--- config.mk ---
export PLATFORM = ihp-sg13g2
export DESIGN_NAME = layer_ctl
export DESIGN_NICKNAME = d
export VERILOG_FILES = /design/src/rtl/layer_ctl.sv
export SDC_FILE = /design/constraint.sdc
export NUM_CORES = 1
export LEC_CHECK = 0
export BUFFER_PORTS_ARGS = -buffer_cell sg13g2_buf_2
export CAP_MARGIN = 25
export CORE_AREA = 20 20 106 143
export CTS_CLUSTER_DIAMETER = 60
export CTS_CLUSTER_SIZE = 7
export DETAILED_ROUTE_END_ITERATION = 10
export DIE_AREA = 0 0 126 163
export SLEW_MARGIN = 0
export SYNTH_ARGS = -nofsm -noshare
export SYNTH_HDL_FRONTEND = slang
export SYNTH_SLANG_ARGS = --single-unit
--- constraint.sdc ---
create_clock -name clk_in -period 1.2 [get_ports clk_in]
set_input_delay 0.24 -clock clk_in [delete_from_list [all_inputs] [get_ports clk_in]]
set_output_delay 0.24 -clock clk_in [all_outputs]
set_load 0.02 [all_outputs]
--- src/rtl/layer_ctl.sv ---
// layer_ctl
// Decodes SPI command frames into per-layer pixel RAM writes and a broadcast
// refresh pulse.
//
// A pixel-write frame is: CMD_WR, layer number, then three bytes per pixel in
// G, R, B order. Pixels are numbered from 0 and each frame covers at most
// PIXELS pixels. A refresh frame is the single byte CMD_RF.
//
// Ports
//   clk_in           system clock
//   rst_n_in         asynchronous reset, active low
//   spi_cs_n_in      chip select (already synchronised); high ends the frame
//   spi_byte_rdy_in  one-cycle strobe, spi_byte_data_in valid
//   spi_byte_data_in received byte
//   layer_en_out     one-hot write strobe, one cycle per accepted pixel byte
//   data_idx_out     pixel index of the current write (held)
//   byte_sel_out     byte-lane enable of the current write (held)
//   spi_data_out     byte being written (held)
//   data_rdy_out     one-cycle refresh pulse to all layers
module layer_ctl #(
    parameter int         LAYERS = 8,
    parameter int         PIXELS = 64,
    parameter logic [7:0] CMD_WR = 8'h2A,
    parameter logic [7:0] CMD_RF = 8'h2B
) (
    input  logic              clk_in,
    input  logic              rst_n_in,
    input  logic              spi_cs_n_in,
    input  logic              spi_byte_rdy_in,
    input  logic [7:0]        spi_byte_data_in,
    output logic [LAYERS-1:0] layer_en_out,
    output logic [5:0]        data_idx_out,
    output logic [3:0]        byte_sel_out,
    output logic [7:0]        spi_data_out,
    output logic              data_rdy_out
);

    typedef enum logic [2:0] {
        S_IDLE,
        S_CMD,
        S_LAYER,
        S_DATA,
        S_IGNORE
    } state_t;

    state_t r_state;
    state_t w_state_nxt;

    logic [3:0]        r_layer;
    logic [5:0]        r_pixel;
    logic [1:0]        r_lane;

    logic [LAYERS-1:0] r_layer_en;
    logic [5:0]        r_idx;
    logic [3:0]        r_sel;
    logic [7:0]        r_data;
    logic              r_data_rdy;

    logic              w_wr;         // accept a pixel byte this cycle
    logic              w_rf;         // refresh command accepted this cycle
    logic              w_layer_ok;   // valid layer number accepted this cycle
    logic              w_last;       // current byte is lane 2 of the final pixel
    logic [3:0]        w_sel;
    logic [LAYERS-1:0] w_layer_onehot;

    // Next-state and per-cycle decode.
    always_comb begin
        // NOTE: every signal gets a default before the case so no path leaves it unassigned (no latches).
        w_state_nxt = r_state;
        w_wr        = 1'b0;
        w_rf        = 1'b0;
        w_layer_ok  = 1'b0;
        w_last      = (r_lane == 2'd2) && (r_pixel == 6'(PIXELS - 1));

        // Deasserted chip select wins over any byte arriving in the same cycle.
        if (spi_cs_n_in) begin
            w_state_nxt = S_IDLE;
        end else begin
            case (r_state)
                S_IDLE: w_state_nxt = S_CMD;
                S_CMD: begin
                    if (spi_byte_rdy_in) begin
                        if (spi_byte_data_in == CMD_WR) begin
                            w_state_nxt = S_LAYER;
                        end else begin
                            w_state_nxt = S_IGNORE;
                            w_rf        = (spi_byte_data_in == CMD_RF);
                        end
                    end
                end
                S_LAYER: begin
                    if (spi_byte_rdy_in) begin
                        if (spi_byte_data_in < 8'(LAYERS)) begin
                            w_state_nxt = S_DATA;
                            w_layer_ok  = 1'b1;
                        end else begin
                            w_state_nxt = S_IGNORE;
                        end
                    end
                end
                S_DATA: begin
                    if (spi_byte_rdy_in) begin
                        w_wr = 1'b1;
                        if (w_last) begin
                            w_state_nxt = S_IGNORE;
                        end
                    end
                end
                S_IGNORE: w_state_nxt = S_IGNORE;
                default:  w_state_nxt = S_IDLE;
            endcase
        end
    end

    // Lane order on the wire is G, R, B; lane 3 is never produced.
    always_comb begin
        case (r_lane)
            2'd0:    w_sel = 4'b0100;
            2'd1:    w_sel = 4'b0010;
            default: w_sel = 4'b0001;
        endcase
    end

    always_comb begin
        for (int i = 0; i < LAYERS; i++) begin
            w_layer_onehot[i] = (r_layer == 4'(i));
        end
    end

    always_ff @(posedge clk_in or negedge rst_n_in) begin
        if (!rst_n_in) begin
            r_state <= S_IDLE;
        end else begin
            // NOTE: registers update with non-blocking assignments so every always_ff sees pre-edge values.
            r_state <= w_state_nxt;
        end
    end

    // Frame position counters; cleared whenever the frame ends.
    always_ff @(posedge clk_in or negedge rst_n_in) begin
        if (!rst_n_in) begin
            r_layer <= '0;
            r_pixel <= '0;
            r_lane  <= '0;
        end else if (spi_cs_n_in) begin
            r_pixel <= '0;
            r_lane  <= '0;
        end else if (w_layer_ok) begin
            r_layer <= spi_byte_data_in[3:0];
            r_pixel <= '0;
            r_lane  <= '0;
        end else if (w_wr) begin
            if (r_lane == 2'd2) begin
                r_lane  <= '0;
                r_pixel <= r_pixel + 6'd1;
            end else begin
                r_lane  <= r_lane + 2'd1;
            end
        end
    end

    // Registered outputs: strobes pulse for one cycle, write fields hold.
    always_ff @(posedge clk_in or negedge rst_n_in) begin
        if (!rst_n_in) begin
            r_layer_en <= '0;
            r_idx      <= '0;
            r_sel      <= '0;
            r_data     <= '0;
            r_data_rdy <= 1'b0;
        end else begin
            r_layer_en <= '0;
            r_data_rdy <= w_rf;
            if (w_wr) begin
                r_layer_en <= w_layer_onehot;
                r_idx      <= r_pixel;
                r_sel      <= w_sel;
                r_data     <= spi_byte_data_in;
            end
        end
    end

    assign layer_en_out = r_layer_en;
    assign data_idx_out = r_idx;
    assign byte_sel_out = r_sel;
    assign spi_data_out = r_data;
    assign data_rdy_out = r_data_rdy;

endmodule

# == Word level (Yosys, flattened, before mapping) ==
# Cells that the tools add are included.
# word_totals
reg_bits,42
input_bits,12
output_inout_bits,27
word_cells,71
# op_classes
add_sub_neg,2
n_lt_le_gt_ge,1
n_eq_ne,20
mux,29
bitwise_logic,1
reduce_logical,9
# ops
cell,count
6-bit 2-to-1 mux,4
3-bit 2-to-1 mux,7
4-bit by 3-bit equality test with 1-bit output (second input constant),4
8-bit by 6-bit equality test with 1-bit output (second input constant),2
3-bit one-hot mux with 5 select lines,1
3-bit != test (second input constant),4
1-bit 2-to-1 mux,11
4-bit by 2-bit equality test with 1-bit output (second input constant),2
8-bit by 4-bit less-than comparator with 1-bit output (second input constant),1
2-bit 2-to-1 mux,4
8-bit 2-to-1 mux,1
6-bit by 1-bit adder with 6-bit output (second input constant),1
3-bit by 2-bit equality test with 1-bit output (second input constant),2
6-bit equality test (second input constant),1
3-bit one-hot mux with 2 select lines,1
3-bit nonzero test,2
4-bit by 1-bit equality test with 1-bit output (second input constant),1
4-bit zero test,1
2-bit AND reduction,2
4-bit AND reduction,1
3-bit by 1-bit equality test with 1-bit output (second input constant),1
3-bit equality test (second input constant),1
3-bit zero test,1
2-bit by 1-bit adder with 2-bit output (second input constant),1
other kinds (5),5

# == Logic depth before layout (Yosys ltp) ==
# Gate-level depths: netlist (run 1).
# logic_depth
ltp_word,7
ltp_mapped,6
ltp_nobuf,5

# == Least setup slack after synthesis (run 1) ==
# Ideal clock, no wire load.
# synth_path
path_type,register to register
startpoint,reg r_state[0]
endpoint,reg r_pixel[5]
setup_ps,122
arrival_ps,919
required_time_ps,1078
slack_ps,158
path_stages_with_launch,6
path_buffers,0
synth_period_minus_slack_ps,1042
cell_sequence,dfrbpq_1 -> nor2b_2 -> nand4_1 -> nor3_1 -> xnor2_1 -> nor2_1
# synth_via
elab_chain_cells,5
word_cells_on_any_way,11
cone_classes,eq/ne: 2; mux: 6; reduce/logical: 3
# synth_lines
element,line_no,rtl
"start, declared",46,state_t r_state;
"start signal, assigned",135,r_state <= w_state_nxt;
3-bit by 2-bit equality test with 1-bit output,79,case (r_state)
1-bit 2-to-1 mux,79,
1-bit 2-to-1 mux,76,if (spi_cs_n_in) begin
3-bit nonzero test (no source line) or 6-bit 2-to-1 mux (tied branches),-,
2-bit AND reduction (no source line) or 6-bit 2-to-1 mux (tied branches),-,
"end signal, assigned",155,r_pixel <= r_pixel + 6'd1;
"end, declared",50,logic [5:0] r_pixel;
# Several ways; a longest one is shown, not always the timed one.
# A chain may end at the register's enable or synchronous reset.

# == Worst setup path after layout (run 1) ==
# layout_path
startpoint,reg r_state[0]
endpoint,reg r_layer[0]
# layout_via
elab_chain_cells,4
# layout_lines
element,line_no,rtl
3-bit by 2-bit equality test with 1-bit output,79,
1-bit 2-to-1 mux,79,
1-bit 2-to-1 mux,76,
2-bit AND reduction (no source line),-,
"end signal, assigned",149,r_layer <= spi_byte_data_in[3:0];
"end, declared",49,logic [3:0] r_layer;
# No other way between the ends.

==> results of run 1 <==
## area by class of cell
cell class / instances / share of cell area, %
timing repair buffer: 54 / 12.9
sequential: 41 / 52.6
clock inverter: 7 / 0.997
clock buffer: 9 / 3.42
tie: 1 / 0.190
multi-input combinational: 103 / 29.0
inverter: 7 / 0.997
## cells by family (layout without fill, tap and decap cells)
family / after synthesis / count (layout) / share of synthesized area (%)
other: 1 / 1 / 0.227
AND/OR/NAND/NOR: 66 / 66 / 18.0
XOR/XNOR: 5 / 5 / 2.27
multiplexers: 16 / 16 / 9.07
buffers and inverters: 12 / 77 / 2.44
flip-flops: 41 / 41 / 62.8
AO/OA/AOI/OAI: 16 / 16 / 5.27
## worst max path at each step
stage | depth (start not counted) | slack (ps) | from | end
6_report | 5 | 160 | r_state[0] | r_layer[0]
3_3_place_gp | 5 | 40 | spi_byte_data_in[6] | r_layer[0]
5_1_grt | 4 | 40 | r_pixel[1] | r_state[2]
3_5_place_dp | 5 | 20 | spi_byte_data_in[6] | r_layer[2]
4_1_cts | 4 | 150 | r_pixel[1] | r_state[2]
2_1_floorplan | 5 | 160 | r_state[0] | r_pixel[5]
## Yosys cell counts, types with 3 or more instances
master    count
nor3_1        8
nand4_1       3
dfrbpq_1     41
mux2_1       16
nor4_1        4
nand2b_1      4
nor2_1       19
nand3_1       3
o21ai_1       8
inv_1         7
buf_1         3
nand2_1      14
a21o_1        3
xnor2_1       4
## flip-flops by register name, summed over array words and instances (netlist names)
name / flops
spi_data_out: 8
data_idx_out: 6
r_state: 3
data_rdy_out: 1
byte_sel_out: 3
layer_en_out: 8
r_pixel: 6
r_layer: 4
r_lane: 2
## power groups by stage
stage / sequential, mW / clock, mW / combinational [mW]
floorplan: 2.21 / 0 / 0.193
CTS: 2.13 / 0.624 / 0.458
global route: 2.14 / 0.674 / 0.490
finish: 2.13 / 0.604 / 0.448
global placement: 2.15 / 0 / 0.451
detailed placement: 2.15 / 0 / 0.459
## per-layer routing
layer   share of wire [%]  track usage (%)  wire length, um  vias to the layer above
Metal5                  0                0                0                        -
Metal2                 57             10.4             3030                      564
Metal3                 43             5.69             2270                        8
Metal4               0.66                0               35                        0
Metal1                  -                -                -                      701
## stage by stage
stage | power, mW | hold slack (ps) | instances
finish | 3.18 | 174 | 222
detailed placement | 2.61 | 278 | 206
CTS | 3.21 | 165 | 222
floorplan | 2.41 | 285 | 157
global route | 3.30 | 156 | 222
global placement | 2.61 | 273 | 206
==> impl_summary.txt, run 1 <==
----------------------------------------------------
[Run status]
  Run status ... finished, final reports clean

[STA]
  Clock period minus worst slack ... a little over 1000 ps
  Worst Slack Setup Final ... approximately 160 ps
  Final number of max-transition violations ... 0
  Setup repair after global routing missed its margin ... false
  Maximum frequency from static timing analysis ... about 960 MHz
  Worst-margin pin slew ... 221 ps
  Slew HR ... about nine tenths
  Clock Skew ... about 6 ps
  Final setup violating endpoints ... 0
  Final Hold Fails ... 0
  Post-route setup TNS ... 0 ps
  Max-fanout violation count ... 0
  Final worst path period share ... between 80% and 90%

[Power and ir drop]
  Power density relative to cell area ... between 800 and 900 mW/mm2
  Leakage ... between 300 and 400 nW
  Worst-case vdd ir drop ... ~4.4 mV
  Sequential share of power ... 66.9%
  Switching Power ... roughly 610 uW
  Logic gate share of total power ... between 10 and 15%
  Cell-internal power ... ~2.6 mW
  Switching power as a share of total power ... just under 20%
  Clock power share ... a little under a fifth

[Yosys]
  Portion of the post-synthesis area used by sequential elements ... 62.8%
  Most area-consuming cells after synthesis ... dfrbpq_1 63%, mux2_1 9.1%, nor2_1 4.3%, nand2_1 3.2%, nor3_1 2.3%
  Synthesized net count ... about 170
  Primary flip-flop cell chosen by synthesis mapping ... dfrbpq_1
  Most area-hungry cell type in the Yosys netlist ... dfrbpq_1
  Number of warnings printed during yosys synthesis ... 1
  Top cell type's share of synthesized area ... 62.8%
  Avg Synthesized Cell Area ... between 20 and 25 um2
  Gate count of the mapped netlist ... about 160
  Synth unique cells ... 28
  Flip-flop and latch count after synthesis ... between 40 and 50
  Post-synthesis instance area ... around 0.0032 mm2

[Finish]
  Most common library cell in the layout ignoring fill and taps ... buf_2
  Final core area utilization ... about two fifths
  Area taken by multi-input logic gates ... approximately 0.0011 mm2
  Count of nets after finishing ... ~230
  Fraction of layout instances using a drive strength above 1 ... 24.8%
  N_diodes ... 0
  Sequential Area ... roughly 0.002 mm2
  Leading cell types in the layout, fill and taps excluded ... 42 x buf_2, 41 x dfrbpq_1, 19 x nor2_1
  Area growth from synthesis to final layout ... 19.4%
  Post-route standard cell area excluding fillers ... around 0.0038 mm2
  Layout filler cell count ... 650

[Hold path]
  Hold Path Class ... in2reg
  Worst hold path depth ... 2
  Worst hold path endpoint ... r_state[1]
  Startpoint of the tightest hold check path ... spi_cs_n_in

[Placed design]
  Number of buffers added on ports ... 37
  Setup Slack @ Placement ... around 22 ps
  Placer Congestion ... slightly below 0.5
  HPWL reported at the end of detailed placement ... about 4200 um
  Cell Area, Placed ... between 0.003 and 0.004 mm2

[Global route]
  Number of antenna violations at the first check in global routing ... 0
  Remaining Overflow, GRT ... 0
  Global Route Usage Sum ... slightly below 4%
  Pin count of the biggest net entering global routing ... 9
  Via count of the first global-routing pass ... 1324
  First-pass GRT wire length ... roughly 8400 um

[Critical path]
  Slowest cell on the critical path ... and4_1
  Type of origin of the critical path ... register
  Critical path fanouts, max ... 5
  Reg-to-reg critical path startpoint ... r_state[0]
  Worst EP required ... around 1300 ps
  Capturing element type of the critical path ... register
  Category of the most critical setup path ... reg2reg
  Critical-path cell list ... buf_1 > nor2_1 > and4_1 > and2_1 > mux2_1
  R2R Setup Slk ... 160 ps
  Critical path data arrival time ... around 1200 ps
  Highest cell delay on the worst timing path ... roughly 210 ps
  Worst-case reg-to-reg path depth ... 5
  Crit Reg-Reg Endpoint ... r_layer[0]
  Sum of buffers and inverters on the critical path ... 1
  Crit path max-delay family ... simple AND/OR/NAND/NOR gates

[Clock tree]
  H-tree lvl count ... 3
  CTS tree ... done
  Inserted Clock Buffers ... 9
  CTS Root Buffer Type ... buf_4
  Clk pin slew, worst setup/hold paths ... roughly 50 ps
  Post-CTS setup buffer count ... 0
  Clock sink count ... approximately 40
  Later-pin clock latency in the skew report ... ~230 ps
  Post_cts resized ... 0
  Hold Buf Count CTS ... 0
  Number of buffers on the longest clock path ... 2

[Drt]
  Ratio of routed vias to standard cells ... 5.73
  Antenna Violating Nets Remaining ... 0
  Remaining routing DRC violations ... 0
  Wire length reported by the detailed router ... approximately 5300 um
  Total number of vias ... 1273
  Wire per inst ... approximately 24 um
  Drt pass-1 iters ... 4
  Initial DRC count ... 52

[Die]
  Area inside the core boundary ... 0.0100 mm2
  I/O pin cnt ... 39
  Chip Height ... 163 um
  FP Rows ... 31
  Die Footprint ... approximately 0.02 mm2
  Effective utilization at floorplan ... 32.0%
  Inserted tap cell count ... 0
  X dimension of the die ... 126 um

[Job]
  Max-cap violations ... 0

----------------------------------------------------
Note: power is estimated with default switching activity, not from simulation.
==> inputs of run 2 (changes only) <==
--- a/config.mk
+++ b/config.mk
@@ -7,11 +7,14 @@
 export LEC_CHECK = 0
 export BUFFER_PORTS_ARGS = -buffer_cell sg13g2_buf_2
 export CAP_MARGIN = 25
+export CELL_PAD_IN_SITES_DETAIL_PLACEMENT = 0
+export CELL_PAD_IN_SITES_GLOBAL_PLACEMENT = 2
 export CORE_AREA = 20 20 106 143
 export CTS_CLUSTER_DIAMETER = 60
 export CTS_CLUSTER_SIZE = 7
 export DETAILED_ROUTE_END_ITERATION = 10
 export DIE_AREA = 0 0 126 163
+export PLACE_DENSITY_LB_ADDON = 0.1
 export SLEW_MARGIN = 0
 export SYNTH_ARGS = -nofsm -noshare
 export SYNTH_HDL_FRONTEND = slang
==> run 2 against run 1 <==
Total power grew 0.46%; register-to-register slack lost 30 ps; critical endpoint is now r_state[2]; flip-flop and latch count is the same; maximum frequency shrank 2.8%; non-clock buffer count grew 2; largest power group unchanged; via count is essentially flat; sequential power is essentially flat.
==> impl_summary.txt, run 2 (synthesis results as in run 1) <==
----------------------------------------------------
[Run status]
  Run status ... finished, final reports clean

[Power and ir drop]
  Sequential share of power ... roughly two thirds
  Logic gate share of total power ... ~14%
  Power density relative to cell area ... 833 mW/mm2
  Leakage ... around 400 nW
  Clock power share ... 19.1%
  Worst-case vdd ir drop ... around 6.5 mV
  Switching Power ... between 600 and 700 uW
  Cell-internal power ... roughly 2.6 mW
  Switching power as a share of total power ... 19.5%

[Die]
  Effective utilization at floorplan ... a little under a third
  FP Rows ... 31
  Area inside the core boundary ... 0.0100 mm2
  Chip Height ... between 150 and 200 um
  Die Footprint ... 0.0205 mm2
  X dimension of the die ... 126 um
  Inserted tap cell count ... 0
  I/O pin cnt ... 39

[Clock tree]
  Post-CTS setup buffer count ... 0
  CTS tree ... done
  Clk pin slew, worst setup/hold paths ... about 40 ps
  CTS Root Buffer Type ... buf_4
  Hold Buf Count CTS ... 0
  Clock sink count ... around 40
  Later-pin clock latency in the skew report ... approximately 230 ps
  Number of buffers on the longest clock path ... 2
  Inserted Clock Buffers ... 9
  Post_cts resized ... 0
  H-tree lvl count ... 3

[Critical path]
  Critical path data arrival time ... ~1200 ps
  Type of origin of the critical path ... register
  Worst EP required ... roughly 1300 ps
  R2R Setup Slk ... approximately 130 ps
  Launching element of the worst setup path ... r_pixel[3]
  Crit Reg-Reg Endpoint ... r_state[2]
  Category of the most critical setup path ... reg2reg
  Worst-case reg-to-reg path depth ... 4
  Capturing element type of the critical path ... register
  Critical path fanouts, max ... 4
  Reg-to-reg critical path startpoint ... r_pixel[3]

[Drt]
  Wire length reported by the detailed router ... 5910 um
  Metal2 WL ... between 3000 and 4000 um
  Total number of vias ... approximately 1300
  Initial DRC count ... 44
  Remaining routing DRC violations ... 0
  Drt pass-1 iters ... 4
  Wire per inst ... around 26 um
  Total Metal4 wirelength after detailed routing ... around 27 um
  Ratio of routed vias to standard cells ... between 5 and 6
  Antenna Violating Nets Remaining ... 0
  Total Metal3 wirelength after detailed routing ... approximately 2500 um

[STA]
  Clock Skew ... between 4 and 5 ps
  Final number of max-transition violations ... 0
  Clock period minus worst slack ... roughly 1100 ps
  Worst-margin pin slew ... approximately 240 ps
  Final setup violating endpoints ... 0
  Maximum frequency from static timing analysis ... 935 MHz
  Setup repair after global routing missed its margin ... false
  Max-fanout violation count ... 0
  Worst Slack Setup Final ... about 130 ps
  Final worst path period share ... between 80% and 90%
  Slew HR ... about 90%
  Final Hold Fails ... 0

[Hold path]
  Hold Path Class ... in2reg
  Startpoint of the tightest hold check path ... spi_byte_data_in[0]
  Worst hold path endpoint ... data_rdy_out
  Worst hold path depth ... 3

[Finish]
  Leading cell types in the layout, fill and taps excluded ... 41 x dfrbpq_1, 40 x buf_2, 19 x nor2_1
  Sequential Area ... ~0.0020 mm2
  Post-route standard cell area excluding fillers ... 0.00383 mm2
  Fraction of layout instances using a drive strength above 1 ... 23.7%
  Area growth from synthesis to final layout ... 19.7%
  Count of nets after finishing ... 231
  Layout filler cell count ... 640
  Area taken by multi-input logic gates ... approximately 0.0011 mm2
  N_diodes ... 0
  Most common library cell in the layout ignoring fill and taps ... dfrbpq_1

[Global route]
  Pin count of the biggest net entering global routing ... 9
  Via count of the first global-routing pass ... between 1000 and 1500
  Remaining Overflow, GRT ... 0
  Global Route Usage Sum ... 4.43%
  First-pass GRT wire length ... between 9000 and 10000 um
  Number of antenna violations at the first check in global routing ... 0

[Job]
  Max-cap violations ... 0

[Placed design]
  Number of buffers added on ports ... 37
  Setup Slack @ Placement ... -12.9 ps
  Cell Area, Placed ... around 0.0037 mm2
  Placer Congestion ... roughly 0.5
  HPWL reported at the end of detailed placement ... ~4500 um

----------------------------------------------------
run 2: changes by cell type in the layout (fill, tap and decap cells not counted):
cell,change
buf_1,+4
buf_2,-2
run 2: worst max-delay path by stage:
stage                       to  slack, ps  depth (start not counted)
detailed placement  r_pixel[0]        -10                          5
global route        r_state[2]         30                          4
CTS                 r_pixel[0]        120                          5
global placement    r_layer[0]         40                          5
finish              r_state[2]        130                          4
floorplan           r_pixel[5]        160                          5
run 2: metal layers:
| layer | vias to the layer above | track usage (%) | part of all wire (%) |
|---|---|---|---|
| Metal5 | - | 0 | 0 |
| Metal4 | 0 | 0 | 0.46 |
| Metal3 | 4 | 6.60 | 43 |
| Metal2 | 570 | 11.8 | 56 |
| Metal1 | 698 | - | - |
run 2: stage by stage:
stage	hold WS [ps]	setup TNS, ps	cells	power (mW)	util (%)
3_3_place_gp	273	0	208	2.61	36.6
5_1_grt	169	0	224	3.34	38.3
6_report	202	0	224	3.19	38.3
3_5_place_dp	276	-14.1	208	2.62	36.6
2_1_floorplan	285	0	157	2.41	-
4_1_cts	191	0	224	3.24	38.3
run 2: power by group through the flow:
stage / sequential [mW] / clock, mW / combinational, mW
after CTS: 2.13 / 0.645 / 0.466
after global routing: 2.14 / 0.703 / 0.500
after detailed placement: 2.15 / 0 / 0.464
after global placement: 2.15 / 0 / 0.467
final: 2.13 / 0.610 / 0.457
after floorplan: 2.21 / 0 / 0.193
run 2: final cells by class:
type | instances | share of cell area (%)
clock inverters | 7 | 0.994
inverters | 7 | 0.994
clock buffers | 9 | 3.41
flip-flops and latches | 41 | 52.4
repair buffers | 56 | 13.1
tie cells | 1 | 0.189
multi-input cells | 103 | 28.9
run 2: worst max-delay path: stages, from the launching register on:
cell	delay (ps)
dfrbpq_1	230
nand4_1	190
nor4_1	210
o21ai_1	150
a221oi_1	150
